[config.mk]
export PLATFORM = ihp-sg13g2
export DESIGN_NAME = pulse_timing_monitor_flat
export DESIGN_NICKNAME = d
export VERILOG_FILES = /design/src/rtl/pulse_timing_monitor_if.sv /design/src/rtl/pulse_timing_monitor.sv /design/src/flat_wrapper.sv
export SDC_FILE = /design/constraint.sdc
export NUM_CORES = 1
export LEC_CHECK = 0
export BUFFER_PORTS_ARGS = -buffer_cell sg13g2_buf_4
export CORE_ASPECT_RATIO = 0.5
export CORE_UTILIZATION = 30
export CTS_CLUSTER_DIAMETER = 80
export DETAILED_ROUTE_END_ITERATION = 12
export REMOVE_ABC_BUFFERS = 1
export SLEW_MARGIN = 20
export SYNTH_ARGS = -nofsm -noshare
export SYNTH_HDL_FRONTEND = slang
export SYNTH_SLANG_ARGS = --single-unit
export TNS_END_PERCENT = 20
[constraint.sdc]
create_clock -name clk -period 4.4 [get_ports clk]
set_input_delay 0.88 -clock clk [delete_from_list [all_inputs] [get_ports clk]]
set_output_delay 0.88 -clock clk [all_outputs]
set_load 0.1 [all_outputs]
[src/rtl/pulse_timing_monitor_if.sv]
// Result-bank read port and valid/ack handshake of the pulse timing monitor.
// master = monitor side, slave = result consumer.
interface pulse_timing_monitor_if #(
   parameter int NCH = 4,
   parameter int CW  = 16
);
   localparam int SW = (NCH > 1) ? $clog2(NCH) : 1;

   logic [SW-1:0] rd_sel;
   logic [CW-1:0] rd_rise;
   logic [CW-1:0] rd_width;
   logic [7:0]    rd_count;
   logic          res_valid;
   logic          res_ack;
   logic          overrun;
   logic          busy;

   modport master (
      input  rd_sel,
      input  res_ack,
      output rd_rise,
      output rd_width,
      output rd_count,
      output res_valid,
      output overrun,
      output busy
   );

   modport slave (
      output rd_sel,
      output res_ack,
      input  rd_rise,
      input  rd_width,
      input  rd_count,
      input  res_valid,
      input  overrun,
      input  busy
   );
endinterface

[src/rtl/pulse_timing_monitor.sv]
// Frame-based checker: per-channel first-rise offset, first-pulse width
// and rising-edge count, latched into a bank and handed off via valid/ack.
module pulse_timing_monitor #(
   parameter int NCH          = 4,
   parameter int CW           = 16,
   parameter int FRAME_CYCLES = 1000,
   parameter int SYNC_STAGES  = 2
) (
   input  logic                  clk,
   input  logic                  rst,
   input  logic                  trig_in,
   input  logic [NCH-1:0]        ch_in,
   pulse_timing_monitor_if.master bus
);
   localparam int W = NCH + 1;
   localparam logic [CW-1:0] LAST = CW'(FRAME_CYCLES - 1);

   typedef enum logic [1:0] {IDLE, MEAS, DONE} state_t;

   state_t state;
   state_t state_nx;

   logic [W-1:0]   sync_q [SYNC_STAGES];
   logic [W-1:0]   prev;
   logic [W-1:0]   lvl;
   logic [W-1:0]   rise_v;
   logic [NCH-1:0] ch_lvl;
   logic [NCH-1:0] ch_rise;
   logic           trig_rise;

   logic [CW-1:0] timer;
   logic          busy;
   logic          start;
   logic          meas;
   logic          commit;

   logic [CW-1:0] w_rise  [NCH];
   logic [CW-1:0] w_width [NCH];
   logic [7:0]    w_cnt   [NCH];
   logic [NCH-1:0] w_seen;
   logic [NCH-1:0] w_open;

   logic [CW-1:0] b_rise  [NCH];
   logic [CW-1:0] b_width [NCH];
   logic [7:0]    b_cnt   [NCH];
   logic          valid_q;
   logic          ovr_q;

   // Trigger and channels share one synchronizer chain so offsets stay pin-relative.
   assign lvl       = sync_q[SYNC_STAGES-1];
   assign rise_v    = lvl & ~prev;
   assign trig_rise = rise_v[NCH];
   assign ch_lvl    = lvl[NCH-1:0];
   assign ch_rise   = rise_v[NCH-1:0];

   // Synchronizer flops plus the one-cycle-delayed copy for edge detection.
   always_ff @(posedge clk) begin
      if (rst) begin
         for (int i = 0; i < SYNC_STAGES; i++)
            sync_q[i] <= '0;
         prev <= '0;
      end else begin
         sync_q[0] <= {trig_in, ch_in};
         for (int i = 1; i < SYNC_STAGES; i++)
            sync_q[i] <= sync_q[i-1];
         prev <= lvl;
      end
   end

   // FSM state register.
   always_ff @(posedge clk) begin
      if (rst) state <= IDLE;
      else     state <= state_nx;
   end

   // FSM next state: a trigger in MEAS restarts the frame.
   always_comb begin
      state_nx = state;
      unique case (state)
         IDLE: if (trig_rise) state_nx = MEAS;
         MEAS: begin
            if (trig_rise)          state_nx = MEAS;
            else if (timer == LAST) state_nx = DONE;
         end
         DONE:    state_nx = IDLE;
         default: state_nx = IDLE;
      endcase
   end

   // FSM outputs: trigger cycle is frame offset 0, MEAS covers the rest.
   always_comb begin
      busy   = 1'b0;
      start  = 1'b0;
      meas   = 1'b0;
      commit = 1'b0;
      unique case (state)
         IDLE: start = trig_rise;
         MEAS: begin
            busy  = 1'b1;
            meas  = 1'b1;
            start = trig_rise;
         end
         DONE:    commit = 1'b1;
         default: ;
      endcase
   end

   // Frame timer; the trigger cycle is offset 0 so MEAS resumes at 1.
   always_ff @(posedge clk) begin
      if (rst)       timer <= '0;
      else if (start) timer <= CW'(1);
      else if (meas)  timer <= timer + CW'(1);
      else            timer <= '0;
   end

   // Per-channel working measurements for the frame in progress.
   always_ff @(posedge clk) begin
      if (rst) begin
         for (int i = 0; i < NCH; i++) begin
            w_rise[i]  <= '1;
            w_width[i] <= '0;
            w_cnt[i]   <= '0;
         end
         w_seen <= '0;
         w_open <= '0;
      end else if (start) begin
         for (int i = 0; i < NCH; i++) begin
            w_rise[i]  <= ch_rise[i] ? '0 : '1;
            w_width[i] <= ch_rise[i] ? CW'(1) : '0;
            w_cnt[i]   <= ch_rise[i] ? 8'd1 : 8'd0;
         end
         w_seen <= ch_rise;
         w_open <= ch_rise;
      end else if (meas) begin
         for (int i = 0; i < NCH; i++) begin
            if (ch_rise[i] && w_cnt[i] != 8'hFF)
               w_cnt[i] <= w_cnt[i] + 8'd1;
            if (ch_rise[i] && !w_seen[i]) begin
               w_seen[i]  <= 1'b1;
               w_open[i]  <= 1'b1;
               w_rise[i]  <= timer;
               w_width[i] <= CW'(1);
            end else if (w_open[i]) begin
               if (!ch_lvl[i])
                  w_open[i] <= 1'b0;
               else if (w_width[i] != '1)
                  w_width[i] <= w_width[i] + CW'(1);
            end
         end
      end
   end

   // Result bank and handshake: commit beats a same-cycle ack.
   always_ff @(posedge clk) begin
      if (rst) begin
         for (int i = 0; i < NCH; i++) begin
            b_rise[i]  <= '1;
            b_width[i] <= '0;
            b_cnt[i]   <= '0;
         end
         valid_q <= 1'b0;
         ovr_q   <= 1'b0;
      end else if (commit) begin
         if (!valid_q || bus.res_ack) begin
            for (int i = 0; i < NCH; i++) begin
               b_rise[i]  <= w_rise[i];
               b_width[i] <= w_width[i];
               b_cnt[i]   <= w_cnt[i];
            end
            valid_q <= 1'b1;
         end else begin
            ovr_q <= 1'b1;
         end
      end else if (bus.res_ack) begin
         valid_q <= 1'b0;
      end
   end

   // Combinational bank read; out-of-range selects read zero.
   always_comb begin
      bus.rd_rise  = '0;
      bus.rd_width = '0;
      bus.rd_count = '0;
      if (int'(bus.rd_sel) < NCH) begin
         bus.rd_rise  = b_rise[bus.rd_sel];
         bus.rd_width = b_width[bus.rd_sel];
         bus.rd_count = b_cnt[bus.rd_sel];
      end
   end

   assign bus.res_valid = valid_q;
   assign bus.overrun   = ovr_q;
   assign bus.busy      = busy;
endmodule

[src/flat_wrapper.sv]
// flat-port wrapper written by rule: the top's interface ports become plain ports
module pulse_timing_monitor_flat 
#(
   parameter int NCH          = 4,
   parameter int CW           = 16,
   parameter int FRAME_CYCLES = 1000,
   parameter int SYNC_STAGES  = 2
)
  (clk, rst, trig_in, ch_in, bus_rd_sel, bus_res_ack, bus_rd_rise, bus_rd_width, bus_rd_count, bus_res_valid, bus_overrun, bus_busy);
  pulse_timing_monitor_if #(.NCH(NCH), .CW(CW)) bus_i ();
  input  logic clk;
  input  logic rst;
  input  logic trig_in;
  input  logic [NCH-1:0] ch_in;
  input wire logic [$bits(bus_i.rd_sel)-1:0] bus_rd_sel;
  input wire logic [$bits(bus_i.res_ack)-1:0] bus_res_ack;
  output wire logic [$bits(bus_i.rd_rise)-1:0] bus_rd_rise;
  output wire logic [$bits(bus_i.rd_width)-1:0] bus_rd_width;
  output wire logic [$bits(bus_i.rd_count)-1:0] bus_rd_count;
  output wire logic [$bits(bus_i.res_valid)-1:0] bus_res_valid;
  output wire logic [$bits(bus_i.overrun)-1:0] bus_overrun;
  output wire logic [$bits(bus_i.busy)-1:0] bus_busy;
  assign bus_i.rd_sel = bus_rd_sel;
  assign bus_i.res_ack = bus_res_ack;
  assign bus_rd_rise = bus_i.rd_rise;
  assign bus_rd_width = bus_i.rd_width;
  assign bus_rd_count = bus_i.rd_count;
  assign bus_res_valid = bus_i.res_valid;
  assign bus_overrun = bus_i.overrun;
  assign bus_busy = bus_i.busy;
  pulse_timing_monitor #(.NCH(NCH), .CW(CW), .FRAME_CYCLES(FRAME_CYCLES), .SYNC_STAGES(SYNC_STAGES)) u_core (.clk(clk), .rst(rst), .trig_in(trig_in), .ch_in(ch_in), .bus(bus_i));
endmodule
Yosys cells after proc, flatten, opt, wreduce, memory -nomap -nowiden. Memory sizes are Yosys's and may differ from the RTL's. Cells that the tools add are included. Widths: inputs -> output; s select.

$add $sub $neg: 9. $mul: 0. Div/mod/pow operators: 0. Magnitude comparators: 0. Eq/ne operators: 14. Shifts and indexed selects: 0. Multiplexer cells: 168. Bitwise operators: 46. Reductions and logical operators: 30.

Operators with widths (count): $mux 16 (32); $mux 1 (114); $mux 8 (12); $add 16x1->16 const B (5); $ne 16x16->1 const B (4); $or 1x1->1 (42); $add 8x1->8 const B (4); $ne 8x8->1 const B (4); $eq 16x10->1 const B (1); $mux 4 (4); $reduce_and 2->1 (7); $reduce_bool 2->1 (6); $mux 5 (2); $logic_and 1x1->1 (8); $mux 2 (3); $and 5x5->5 (1); $logic_not 1->1 (5); $not 5->5 (1); $pmux 2 s2 (1); $ne 3x1->1 const B (1); $reduce_or 3->1 (1); $eq 2x1->1 const B (1); $eq 2x2->1 const B (1); $logic_not 2->1 (1); 5 further kinds (6).

Bits in registers: 33. Latch bits: 0. Memory bits (writable): 330. Bits in read-only memories: 0. Bits of input ports: 10. Memories kept: 7.

Memory list: u_core.b_rise (words 4, width 16, read ports 1, clocked after Yosys merged registers in 0, wr ports 4, line pulse_timing_monitor.sv:43) `logic [CW-1:0] b_rise [NCH];`; u_core.b_width (words 4, width 16, read ports 1, clocked after Yosys merged registers in 0, wr ports 4, line pulse_timing_monitor.sv:44) `logic [CW-1:0] b_width [NCH];`; u_core.w_rise (words 4, width 16, read ports 4, clocked after Yosys merged registers in 0, wr ports 4, line pulse_timing_monitor.sv:37) `logic [CW-1:0] w_rise [NCH];`; u_core.w_width (words 4, width 16, read ports 4, clocked after Yosys merged registers in 0, wr ports 4, line pulse_timing_monitor.sv:38) `logic [CW-1:0] w_width [NCH];`; u_core.b_cnt (words 4, width 8, read ports 1, clocked after Yosys merged registers in 0, wr ports 4, line pulse_timing_monitor.sv:45) `logic [7:0] b_cnt [NCH];`; u_core.w_cnt (words 4, width 8, read ports 4, clocked after Yosys merged registers in 0, wr ports 4, line pulse_timing_monitor.sv:39) `logic [7:0] w_cnt [NCH];`; 1 more memories.

Longest topological paths before layout. Gate-level depths: netlist (run 1). An unclocked memory read counts as a cell.

Depth after elaboration: 11. Gate-level depth with buffers: 11. Mapped depth without buffers: 7.

Least setup slack after synthesis (run 1). OpenSTA, ideal clock, no wires.

Kind: input to output. From: input bus_rd_sel[0]. To: output bus_rd_count[0]. Data arrival time: 1.852 ns. Setup slack: 1.668 ns. Stages on the path: 3. Cell sequence: buf_1 buf_1 mux4_1.

Longest elaborated chain between the ends: 1.

RTL lines: start, declared (line flat_wrapper.sv:15) `input wire logic [$bits(bus_i.rd_sel)-1:0] bus_rd_sel;`; $mem_v2 4x8; end, declared (line flat_wrapper.sv:19) `output wire logic [$bits(bus_i.rd_count)-1:0] bus_rd_count;`.

Every way passes these cells.

Worst setup path in the final report (run 1).
From: input bus_rd_sel[0]. To: output bus_rd_width[11].

Longest elaborated chain between the ends: 1.

RTL lines: $mem_v2 4x16; end, declared (line flat_wrapper.sv:18) `output wire logic [$bits(bus_i.rd_width)-1:0] bus_rd_width;`.

Every way passes these cells.

==> impl_metrics.tcl, run 1 <==
set metrics [dict create \
    clk_root_buffer_cell "sg13g2_buf_16" \
    antenna-diode-count 0 \
    synth-compound-area-share_pct 12.2 \
    netlist_instances 1753 \
    yosys.area_share.simple_pct 14.0 \
    worst-endpoint-required_ns 3.52 \
    power-per-cell-area_mw_per_mm2 205 \
    post_synth_instance_area_sq_mm 0.0312 \
    nets 2197 \
    final.setup_skew_ns 0.00518 \
    syn-mean-instance-area_sq_um 17.8 \
    timing.reg2reg.setup_slack_ns 2.16 \
    worst_skew_late_latency_ns 0.27 \
    ctsLongestPathBuffers 3 \
    crit_top_cell "sg13g2_buf_4" \
    top_fanout_value_on_the_critical_path 8 \
    placed_cells_incl_taps 2130 \
    critical_path_class "input port to output pin" \
    ys_ff_latch 363 \
    final_hold_viol_count 0 \
    synth.area.mux_share_pct 5.47 \
    reg_to_reg_startpoint "u_core.state[1]" \
    critPathSlowestCell "sg13g2_buf_1" \
    buffer_ports.inserted 52 \
    floorplan_die_height_microns 263 \
    num-fill-cells 6346 \
    route.detailed.vias_per_inst 5.79 \
    areaGrowthSynthToFinish_pct 17.4 \
    data_arrival_time_of_the_critical_path_ns 2.05 \
    finish.cell_count_without_fillers 2188 \
    tightestPinTransition_ns 0.746 \
    fmax_ghz 0.341 \
    synth_comb_area_leader "simple AND/OR/NAND/NOR gates" \
    drt_iter0_drc 618 \
    io-pin-count 53 \
    antenna_found_initial 0 \
    floorplan.initialDensity_pct 30.7 \
    pins_over_slew_limit 0 \
    routed_wl_per_cell_microns 25.7 \
    tritoncts "built" \
    number_of_cells_on_the_worst_reg_to_reg_path 9 \
    post-cts-setup-buffers 0 \
    setup_tns_ns 0 \
    endpoint_kind "output pin" \
    synth.distinct_cells 38 \
    first_global_vias 12900 \
    worst_setup_path_start_kind "input port" \
    min_delay_worst_endpoint "u_core.sync_q[0][7]" \
    place_hpwl_mm 43.0 \
    reg2reg_to "u_core.w_width[1][6]" \
    area_of_the_core_sq_mm 0.102 \
    slowest_delay_ns 0.33 \
    cts.htree.levels 3 \
    cts_resized 0 \
    max_slew_margin_pct 70.3 \
    grt_max_degree 9 \
    fp.dieArea_sq_mm 0.129 \
    drv_fanout 0 \
    run_status "complete, no violations" \
    routed-via-count 12700 \
    ys_warn_count 1 \
    rsz0062_at_grt "no" \
    drtPass1Iterations 5 \
    grt_first_pass_wirelength_mm 88.6 \
    well_tap_count 0 \
    setup_viol_count_final 0 \
    global_route.overflow_total 0 \
    cap_violations 0 \
    globalplace.congestion 0.436 \
    post_route_cells_drive_above_1_share_pct 5.94 \
    finalCriticalPeriod_ns 2.93 \
    min_delay_path_depth 1 \
    drtAntennaViolNets 0 \
    synth_top_flop_cell "sg13g2_dfrbpq_1" \
    xor_and_xnor_fraction_of_the_mapped_netlist_area_pct 1.91 \
    ys_seq_area_share_pct 57.0 \
    fp-row-count 59 \
    cts_buffers 55 \
    path_type_of_the_worst_min_delay_path "flop to flop" \
    share_of_the_clock_period_used_by_the_worst_path_after_layout_pct 66.7 \
    clkSlewWorstSetupHoldPaths_ns 0.02 \
    total_leakage_power_nw 4250 \
    route.final.wire_length_mm 56.2 \
    clock-sinks 363 \
    cp_cell_sequence "buf_4 > buf_2 > buf_1 > mux4_1 > buf_4" \
    max-vdd-ir-drop_v 0.00310 \
    cts.hold.buffers_added 0 \
    die_w_microns 491 \
    worst_hold_startpoint "u_core.sync_q[0][2]" \
    drc 0 \
    grt_util_all_layers_pct 5.62 \
]
==> layout by cell type, fill, tap and decap left out, types with 23 or more instances in the layout <==
cell type,count
sg13g2_nand4_1,31
sg13g2_buf_4,52
sg13g2_nand3_1,116
sg13g2_inv_1,259
sg13g2_xor2_1,25
sg13g2_a21oi_1,62
sg13g2_buf_16,58
sg13g2_nand2_1,106
sg13g2_a22oi_1,188
sg13g2_o21ai_1,114
sg13g2_dfrbpq_1,363
sg13g2_and2_1,23
sg13g2_nor2_1,113
sg13g2_tiehi,363
sg13g2_buf_1,125
sg13g2_mux4_1,40
==> metrics by stage <==
stage          hold slack (ns)  worst slack [ns]  power [mW]  cell area [sq um]  util, %
2_1_floorplan            0.243             -1.70        4.58              32300        -
3_3_place_gp             0.247              1.44        4.66              34000     33.5
3_5_place_dp             0.250              1.44        4.66              34000     33.5
4_1_cts                  0.256              1.43        7.55              36600     36.1
5_1_grt                  0.258              1.38        7.70              36600     36.1
6_report                 0.255              1.47        7.52              36600     36.1
==> cell type report <==
cell class                 instances  area (sq um)  share of cell area (%)
inverter                         260          1430                    3.90
sequential                       363         17800                    48.5
clock buffer                      58          2630                    7.18
tie                              363          2630                    7.19
multi-input combinational        963         10500                    28.6
timing repair buffer             181          1700                    4.64
==> where the power goes <==
part	total [mW]	switching (mW)	internal, mW
Clock	2.89	0.967	1.92
Sequential	4.41	0.0183	4.40
Combinational	0.220	0.140	0.0796
Total	7.52	1.13	6.39
==> cell usage after synthesis, types with 5 or more instances <==
cell / instances / area share [%]
sg13g2_a22oi_1: 188 / 6.5
sg13g2_dfrbpq_1: 363 / 57
sg13g2_nand4_1: 31 / 1.1
sg13g2_and2_1: 23 / 0.67
sg13g2_a21oi_1: 62 / 1.8
sg13g2_nand2b_1: 17 / 0.49
sg13g2_or3_1: 5 / 0.20
sg13g2_nor2_2: 5 / 0.17
sg13g2_o21ai_1: 114 / 3.3
sg13g2_nor4_1: 7 / 0.24
sg13g2_a21o_1: 7 / 0.28
sg13g2_buf_8: 9 / 0.68
sg13g2_mux2_1: 9 / 0.52
sg13g2_buf_1: 100 / 2.3
sg13g2_nor2_1: 113 / 2.6
sg13g2_nand3_1: 116 / 3.4
sg13g2_nor2b_1: 21 / 0.61
sg13g2_buf_4: 12 / 0.56
sg13g2_nand3b_1: 10 / 0.41
sg13g2_inv_1: 259 / 4.5
sg13g2_mux4_1: 40 / 4.9
sg13g2_and4_1: 11 / 0.51
sg13g2_xor2_1: 25 / 1.2
sg13g2_buf_2: 45 / 1.3
sg13g2_xnor2_1: 16 / 0.74
sg13g2_nand2_1: 106 / 2.5
sg13g2_or2_1: 8 / 0.23
sg13g2_nor3_1: 11 / 0.32
sg13g2_and3_1: 6 / 0.24
==> worst max-delay path: cells and delay by family <==
kind,cells,cell delay [ns]
mux,1,0.32
buf+inv,4,0.83
==> kinds of logic after synthesis <==
kind of cell	after synthesis
xor gates and xnor gates	41
and+or+nand+nor	496
other	1
AOI/OAI and AO/OA	376
muxes	50
DFF	363
buffers and inverters	426
==> how the worst max path moves through the flow <==
stage	start	end	slack [ns]
after global placement	bus_rd_sel[0]	bus_rd_rise[6]	1.44
after CTS	bus_rd_sel[0]	bus_rd_width[11]	1.43
final	bus_rd_sel[0]	bus_rd_width[11]	1.47
after floorplan	bus_res_ack	u_core.b_rise[0][0]	-1.70
after global routing	bus_rd_sel[1]	bus_rd_width[11]	1.38
after detailed placement	bus_rd_sel[0]	bus_rd_width[11]	1.44
==> metal layers <==
| metal | track usage (%) | routed length [microns] | vias to the layer above |
|---|---|---|---|
| Metal5 | 0 | 0 | - |
| Metal4 | 0.111 | 1300 | 0 |
| Metal3 | 8.63 | 23900 | 201 |
| Metal2 | 14.3 | 31000 | 5716 |
| Metal1 | - | - | 6761 |
==> sequential cells by signal (all words and copies together), names as in the netlist <==
| name | count |
|---|---|
| u_core.b_cnt | 32 |
| u_core.b_rise | 64 |
| u_core.w_open | 4 |
| u_core.sync_q | 10 |
| u_core.bus.overrun | 1 |
| u_core.w_cnt | 32 |
| u_core.w_width | 64 |
| u_core.timer | 16 |
| u_core.state | 2 |
| u_core.w_rise | 64 |
| u_core.prev | 5 |
| u_core.bus.res_valid | 1 |
| u_core.w_seen | 4 |
| u_core.b_width | 64 |
Power figures use the tool's default switching activity.
==> run 2, diff against run 1 <==
--- a/config.mk
+++ b/config.mk
@@ -5,6 +5,7 @@
 export SDC_FILE = /design/constraint.sdc
 export NUM_CORES = 1
 export LEC_CHECK = 0
+export ABC_AREA = 1
 export BUFFER_PORTS_ARGS = -buffer_cell sg13g2_buf_4
 export CORE_ASPECT_RATIO = 0.5
 export CORE_UTILIZATION = 30
==> constraint.sdc (replaced) <==
create_clock -name clk -period 2.6 [get_ports clk]
set_input_delay 0.52 -clock clk [delete_from_list [all_inputs] [get_ports clk]]
set_output_delay 0.52 -clock clk [all_outputs]
set_load 0.1 [all_outputs]
==> run 2 against run 1 <==
  * Final cell count grew 16%
  * Critical endpoint is now u_core.w_width[0][6]
  * Die area shrank 0.74%
  * Sequential cell count is the same
  * Non-clock buffer count grew 25
  * Final area grew 1.6%
  * Largest power group unchanged
  * Clock power grew 69%
  * Via count grew 6.6%
  * Combinational power grew 150%
  * Clock skew grew 0.0015 ns
  * Sequential share of layout area shrank 0.76 points
  * Synthesized area shrank 0.83%
  * Wire length grew 1.5%
==> impl_metrics.tcl, run 2 <==
set metrics [dict create \
    cts_buffers 55 \
    routed-via-count 13500 \
    setup_tns_ns 0 \
    share_of_the_clock_period_used_by_the_worst_path_after_layout_pct 85.7 \
    final_hold_viol_count 0 \
    antenna_found_initial 0 \
    synth_largest_type_area_fraction_pct 57.5 \
    well_tap_count 0 \
    max-vdd-ir-drop_v 0.00824 \
    fp.dieArea_sq_mm 0.128 \
    route.detailed.vias_per_inst 5.33 \
    areaGrowthSynthToFinish_pct 20.3 \
    io-pin-count 53 \
    finalPower_mw 12.9 \
    cts_resized 0 \
    pins_over_slew_limit 0 \
    fmax_ghz 0.449 \
    final.setup_skew_ns 0.00667 \
    worst_skew_late_latency_ns 0.27 \
    path_type_of_the_worst_min_delay_path "flop to flop" \
    clkSlewWorstSetupHoldPaths_ns 0.02 \
    ctsLongestPathBuffers 3 \
    most_frequently_used_cell_type_in_the_post_synthesis_netlist "sg13g2_nand2_1" \
    ys_seq_area_share_pct 57.5 \
    route.final.wire_length_mm 57.0 \
    top_fanout_value_on_the_critical_path 8 \
    final_core_utilization_pct 36.8 \
    netlist_instances 2023 \
    total_leakage_power_nw 4160 \
    cts.htree.levels 3 \
    run_status "complete, no violations" \
    cap_violations 0 \
    tightestPinTransition_ns 0.345 \
    grt_util_all_layers_pct 5.73 \
    endpoint_kind "flop" \
    drt_iter0_drc 663 \
    mostFrequentLayoutCells "sg13g2_nand2_1 (398), sg13g2_inv_1 (372), sg13g2_dfrbpq_1 (363), sg13g2_tiehi (363), sg13g2_o21ai_1 (200)" \
    clock-sinks 363 \
    critical_path_class "flop to flop" \
    floorplan_die_height_microns 262 \
    grt_max_degree 9 \
    netlist.top_cell.by_area "sg13g2_dfrbpq_1" \
    ys_ff_latch 363 \
    data_arrival_time_of_the_critical_path_ns 2.37 \
    slowest_delay_ns 0.31 \
    yosys-top-cells-area "sg13g2_dfrbpq_1 (57%), sg13g2_nand2_1 (9.3%), sg13g2_inv_1 (6.5%), sg13g2_o21ai_1 (5.9%), sg13g2_a22oi_1 (4.5%)" \
    finish.cell_count_without_fillers 2536 \
    drtAntennaViolNets 0 \
    nets 2545 \
    ys_warn_count 1 \
    final.hold.worst_slack_ns 0.255 \
    drtPass1Iterations 5 \
    synthTopCellsByCount "sg13g2_nand2_1 (398), sg13g2_inv_1 (372), sg13g2_dfrbpq_1 (363)" \
    post_synth_instance_area_sq_mm 0.0309 \
    grt_first_pass_wirelength_mm 90.1 \
    drc 0 \
    max_slew_margin_pct 86.2 \
    die_w_microns 489 \
    floorplan.initialDensity_pct 30.6 \
    syn-mean-instance-area_sq_um 15.3 \
    rsz0062_at_grt "no" \
    synth.distinct_cells 32 \
    crit_top_cell "sg13g2_nor3_2" \
    layout.cells.most_common "sg13g2_nand2_1" \
    global_route.overflow_total 0 \
    area_of_the_core_sq_mm 0.101 \
    post_route_cells_drive_above_1_share_pct 6.39 \
    worst_setup_path_start_kind "flop" \
    clk_root_buffer_cell "sg13g2_buf_16" \
    critPathSlowestCell "sg13g2_nand4_1" \
    place_hpwl_mm 44.8 \
    cp_cell_sequence "nand2_2 > nor3_2 > nand4_1 > nor3_2 > nand4_1 > nor3_2 > nand3_1 > nand2_2 > inv_4 > nor2_2 > buf_2 > nand2_1 > a21oi_1" \
    worst-endpoint-required_ns 2.74 \
    setup_viol_count_final 0 \
    synth_top_flop_cell "sg13g2_dfrbpq_1" \
    cp_num_buf_inv 2 \
    buffer_ports.inserted 52 \
    routed_wl_per_cell_microns 22.5 \
    drv_fanout 0 \
    power-per-cell-area_mw_per_mm2 346 \
    placed_cells_incl_taps 2476 \
    cpLargestDelayFamily "simple AND/OR/NAND/NOR gates" \
    first_global_vias 14000 \
    finalCriticalPeriod_ns 2.23 \
    fp-row-count 59 \
    antenna-diode-count 0 \
    globalplace.congestion 0.445 \
    tritoncts "built" \
]
run 2: final cells by class:
| type | instances | area [sq um] |
|---|---|---|
| Tie cell | 363 | 2630 |
| Multi-Input combinational cell | 1167 | 10200 |
| Sequential cell | 363 | 17800 |
| Inverter | 379 | 2090 |
| Fill cell | 6441 | 63900 |
| Clock buffer | 58 | 2630 |
| Timing Repair Buffer | 206 | 1930 |
run 2: layer usage:
| layer | GRT usage (%) | routed length [microns] | part of all wire, % |
|---|---|---|---|
| Metal5 | 0 | 0 | 0 |
| Metal2 | 14.0 | 30900 | 54 |
| Metal3 | 9.27 | 25000 | 44 |
| Metal4 | 0 | 1120 | 2.0 |
run 2: metrics by stage:
| step | setup slack, ns | area, sq um |
|---|---|---|
| after floorplan | -1.54 | 32700 |
| after global placement | 0.370 | 34600 |
| after detailed placement | 0.292 | 34600 |
| after CTS | 0.270 | 37200 |
| after global routing | 0.0862 | 37200 |
| final | 0.372 | 37200 |
run 2: final timing paths:
kind	startpoint	endpoint	slack [ns]	cells after the start
min	u_core.sync_q[0][1]	u_core.sync_q[0][6]	0.26	1
max reg2reg	u_core.w_width[0][0]	u_core.w_width[0][6]	0.37	13
min reg2reg	u_core.sync_q[0][1]	u_core.sync_q[0][6]	0.26	1
max	u_core.w_width[0][0]	u_core.w_width[0][6]	0.37	13
run 2: cell families (layout without fill, tap and decap cells):
| kind of cell | count (synthesis) | count (layout) | synth area share (%) |
|---|---|---|---|
| other | 1 | 363 | 0.0235 |
| XOR/XNOR | 9 | 9 | 0.422 |
| flip-flops | 363 | 363 | 57.5 |
| buffers and inverters | 492 | 643 | 9.69 |
| AO/OA/AOI/OAI | 459 | 459 | 14.2 |
| AND/OR/NAND/NOR | 699 | 699 | 18.2 |
run 2: what timing repair did:
action,4_1_cts,5_1_grt
setup buffers,0,2
hold buffers,0,0
endpoints found under the setup margin,0,1
endpoints found under the hold margin,0,0
run 2: where the power goes:
group	internal, mW	switching, mW
combinational	0.124	0.419
sequential	7.44	0.0237
clock	3.24	1.64
==> run 3, diff against run 2 <==
--- a/config.mk
+++ b/config.mk
@@ -11,6 +11,7 @@
 export CORE_UTILIZATION = 30
 export CTS_CLUSTER_DIAMETER = 80
 export DETAILED_ROUTE_END_ITERATION = 12
+export MAX_ROUTING_LAYER = Metal4
 export REMOVE_ABC_BUFFERS = 1
 export SLEW_MARGIN = 20
 export SYNTH_ARGS = -nofsm -noshare
==> run 3 against run 2 <==
  * Utilization stayed put
  * Die area stayed put
  * Highest routed layer unchanged
  * Via count is 0.58% higher
  * Critical endpoint unchanged
  * Worst hold slack hardly changed
  * Sequential cell count stayed put
  * Critical path type unchanged
  * Global-route usage is 2.2 points higher
  * Largest cell class unchanged
==> impl_metrics.tcl, run 3 (same netlist as run 2, synthesis figures left out) <==
set metrics [dict create \
    fmax_ghz 0.448 \
    antenna-diode-count 0 \
    run_status "complete, no violations" \
    detailed_place.area_sq_mm 0.0346 \
    cp_num_buf_inv 2 \
    floorplan.initialDensity_pct 30.6 \
    layout.cells.most_common "sg13g2_nand2_1" \
    top_fanout_value_on_the_critical_path 8 \
    setup_tns_ns 0 \
    tritoncts "built" \
    path_type_of_the_worst_min_delay_path "flop to flop" \
    area_of_the_core_sq_mm 0.101 \
    reg_to_reg_startpoint "u_core.w_width[0][0]" \
    routed_wl_per_cell_microns 22.6 \
    routed-via-count 13600 \
    placed_cells_incl_taps 2476 \
    finish.cell_count_without_fillers 2536 \
    fin_area_sq_mm 0.0372 \
    final.setup_skew_ns 0.00768 \
    buffer_ports.inserted 52 \
    place_hpwl_mm 44.8 \
    final_hold_viol_count 0 \
    floorplan_die_height_microns 262 \
    max-vdd-ir-drop_v 0.00820 \
    finalPower_mw 12.9 \
    rsz0062_at_grt "no" \
    drt_iter0_drc 662 \
    well_tap_count 0 \
    slowest_delay_ns 0.31 \
    setup_viol_count_final 0 \
    nets 2545 \
    global_route.overflow_total 0 \
    endpoint_kind "flop" \
    areaGrowthSynthToFinish_pct 20.3 \
    globalplace.congestion 0.546 \
    drv_fanout 0 \
    critical_path_class "flop to flop" \
    tightestPinTransition_ns 0.364 \
    drc 0 \
    max_slew_margin_pct 85.5 \
    preCtsSetupSlack_ns 0.292 \
    grt_util_all_layers_pct 7.89 \
    worst_setup_path_start_kind "flop" \
    cap_violations 0 \
    num-fill-cells 6441 \
    cp_cell_sequence "nand2_2 > nor3_2 > nand4_1 > nor3_2 > nand4_1 > nor3_2 > nand3_1 > nand2_2 > inv_4 > nor2_2 > buf_2 > nand2_1 > a21oi_1" \
    drtAntennaViolNets 0 \
    cts.hold.buffers_added 0 \
    final.hold.worst_slack_ns 0.255 \
    final_core_utilization_pct 36.8 \
    worst_hold_startpoint "u_core.sync_q[0][4]" \
    finalCriticalPeriod_ns 2.23 \
    ctsLongestPathBuffers 3 \
    cts.htree.levels 3 \
    pins_over_slew_limit 0 \
    fp-row-count 59 \
    crit_top_cell "sg13g2_nor3_2" \
    mostFrequentLayoutCells "sg13g2_nand2_1 (398), sg13g2_inv_1 (372), sg13g2_dfrbpq_1 (363), sg13g2_tiehi (363), sg13g2_o21ai_1 (200)" \
    io-pin-count 53 \
    fp.dieArea_sq_mm 0.128 \
    clkSlewWorstSetupHoldPaths_ns 0.02 \
    critPathLaunch "u_core.w_width[0][0]" \
    share_of_the_clock_period_used_by_the_worst_path_after_layout_pct 85.8 \
    route.final.wire_length_mm 57.2 \
    worst_skew_late_latency_ns 0.27 \
    clk_root_buffer_cell "sg13g2_buf_16" \
    post_route_cells_drive_above_1_share_pct 6.39 \
    grt_first_pass_wirelength_mm 90.3 \
    cts_buffers 55 \
    route.detailed.vias_per_inst 5.36 \
    data_arrival_time_of_the_critical_path_ns 2.37 \
    first_global_vias 14100 \
    worst-endpoint-required_ns 2.74 \
    cpLargestDelayFamily "simple AND/OR/NAND/NOR gates" \
    power-per-cell-area_mw_per_mm2 346 \
    grt_max_degree 9 \
    drtPass1Iterations 5 \
    clock-sinks 363 \
    worst_setup_slack_final_ns 0.368 \
    critPathSlowestCell "sg13g2_nand4_1" \
    die_w_microns 489 \
    total_leakage_power_nw 4160 \
    antenna_found_initial 0 \
]
==> run 3: power breakdown <==
part | total (mW) | switching (mW) | internal (mW)
Combinational | 0.544 | 0.420 | 0.124
Clock | 4.89 | 1.64 | 3.24
Sequential | 7.46 | 0.0238 | 7.44
Total | 12.9 | 2.08 | 10.8
==> run 3: worst register-to-register path, stage by stage, from the launching register on <==
cell	delay, ns
sg13g2_dfrbpq_1	0.24
sg13g2_nand2_2	0.13
sg13g2_nor3_2	0.10
sg13g2_nand4_1	0.25
sg13g2_nor3_2	0.14
sg13g2_nand4_1	0.31
sg13g2_nor3_2	0.17
sg13g2_nand3_1	0.13
sg13g2_nand2_2	0.09
sg13g2_inv_4	0.06
sg13g2_nor2_2	0.16
sg13g2_buf_2	0.19
sg13g2_nand2_1	0.07
sg13g2_a21oi_1	0.07
==> run 3: cell type report <==
| type | instances | area, sq um | share of cell area [%] |
|---|---|---|---|
| Clock buffer | 58 | 2630 | 7.07 |
| Inverter | 379 | 2090 | 5.61 |
| Multi-Input combinational cell | 1167 | 10200 | 27.3 |
| Sequential cell | 363 | 17800 | 47.8 |
| Tie cell | 363 | 2630 | 7.08 |
| Timing Repair Buffer | 206 | 1930 | 5.19 |
==> run 3: timing repair <==
action,4_1_cts,5_1_grt
setup buffers,0,2
endpoints found under the hold margin,0,0
resized for setup,0,0
setup endpoints to repair,0,1
==> run 3: path summary, 6_finish.rpt <==
| kind | end | slack [ns] | cells past startpoint |
|---|---|---|---|
| max | u_core.w_width[0][6] | 0.37 | 13 |
| min | u_core.sync_q[0][9] | 0.26 | 1 |
| max reg2reg | u_core.w_width[0][6] | 0.37 | 13 |
| min reg2reg | u_core.sync_q[0][9] | 0.26 | 1 |
==> run 3: per-layer routing <==
metal | wire length, microns | GRT usage (%) | up-vias
Metal3 | 25000 | 9.27 | 202
Metal4 | 1220 | 0 | 0
Metal5 | 0 | - | -
Metal1 | - | - | 7422
Metal2 | 30900 | 14.1 | 5970
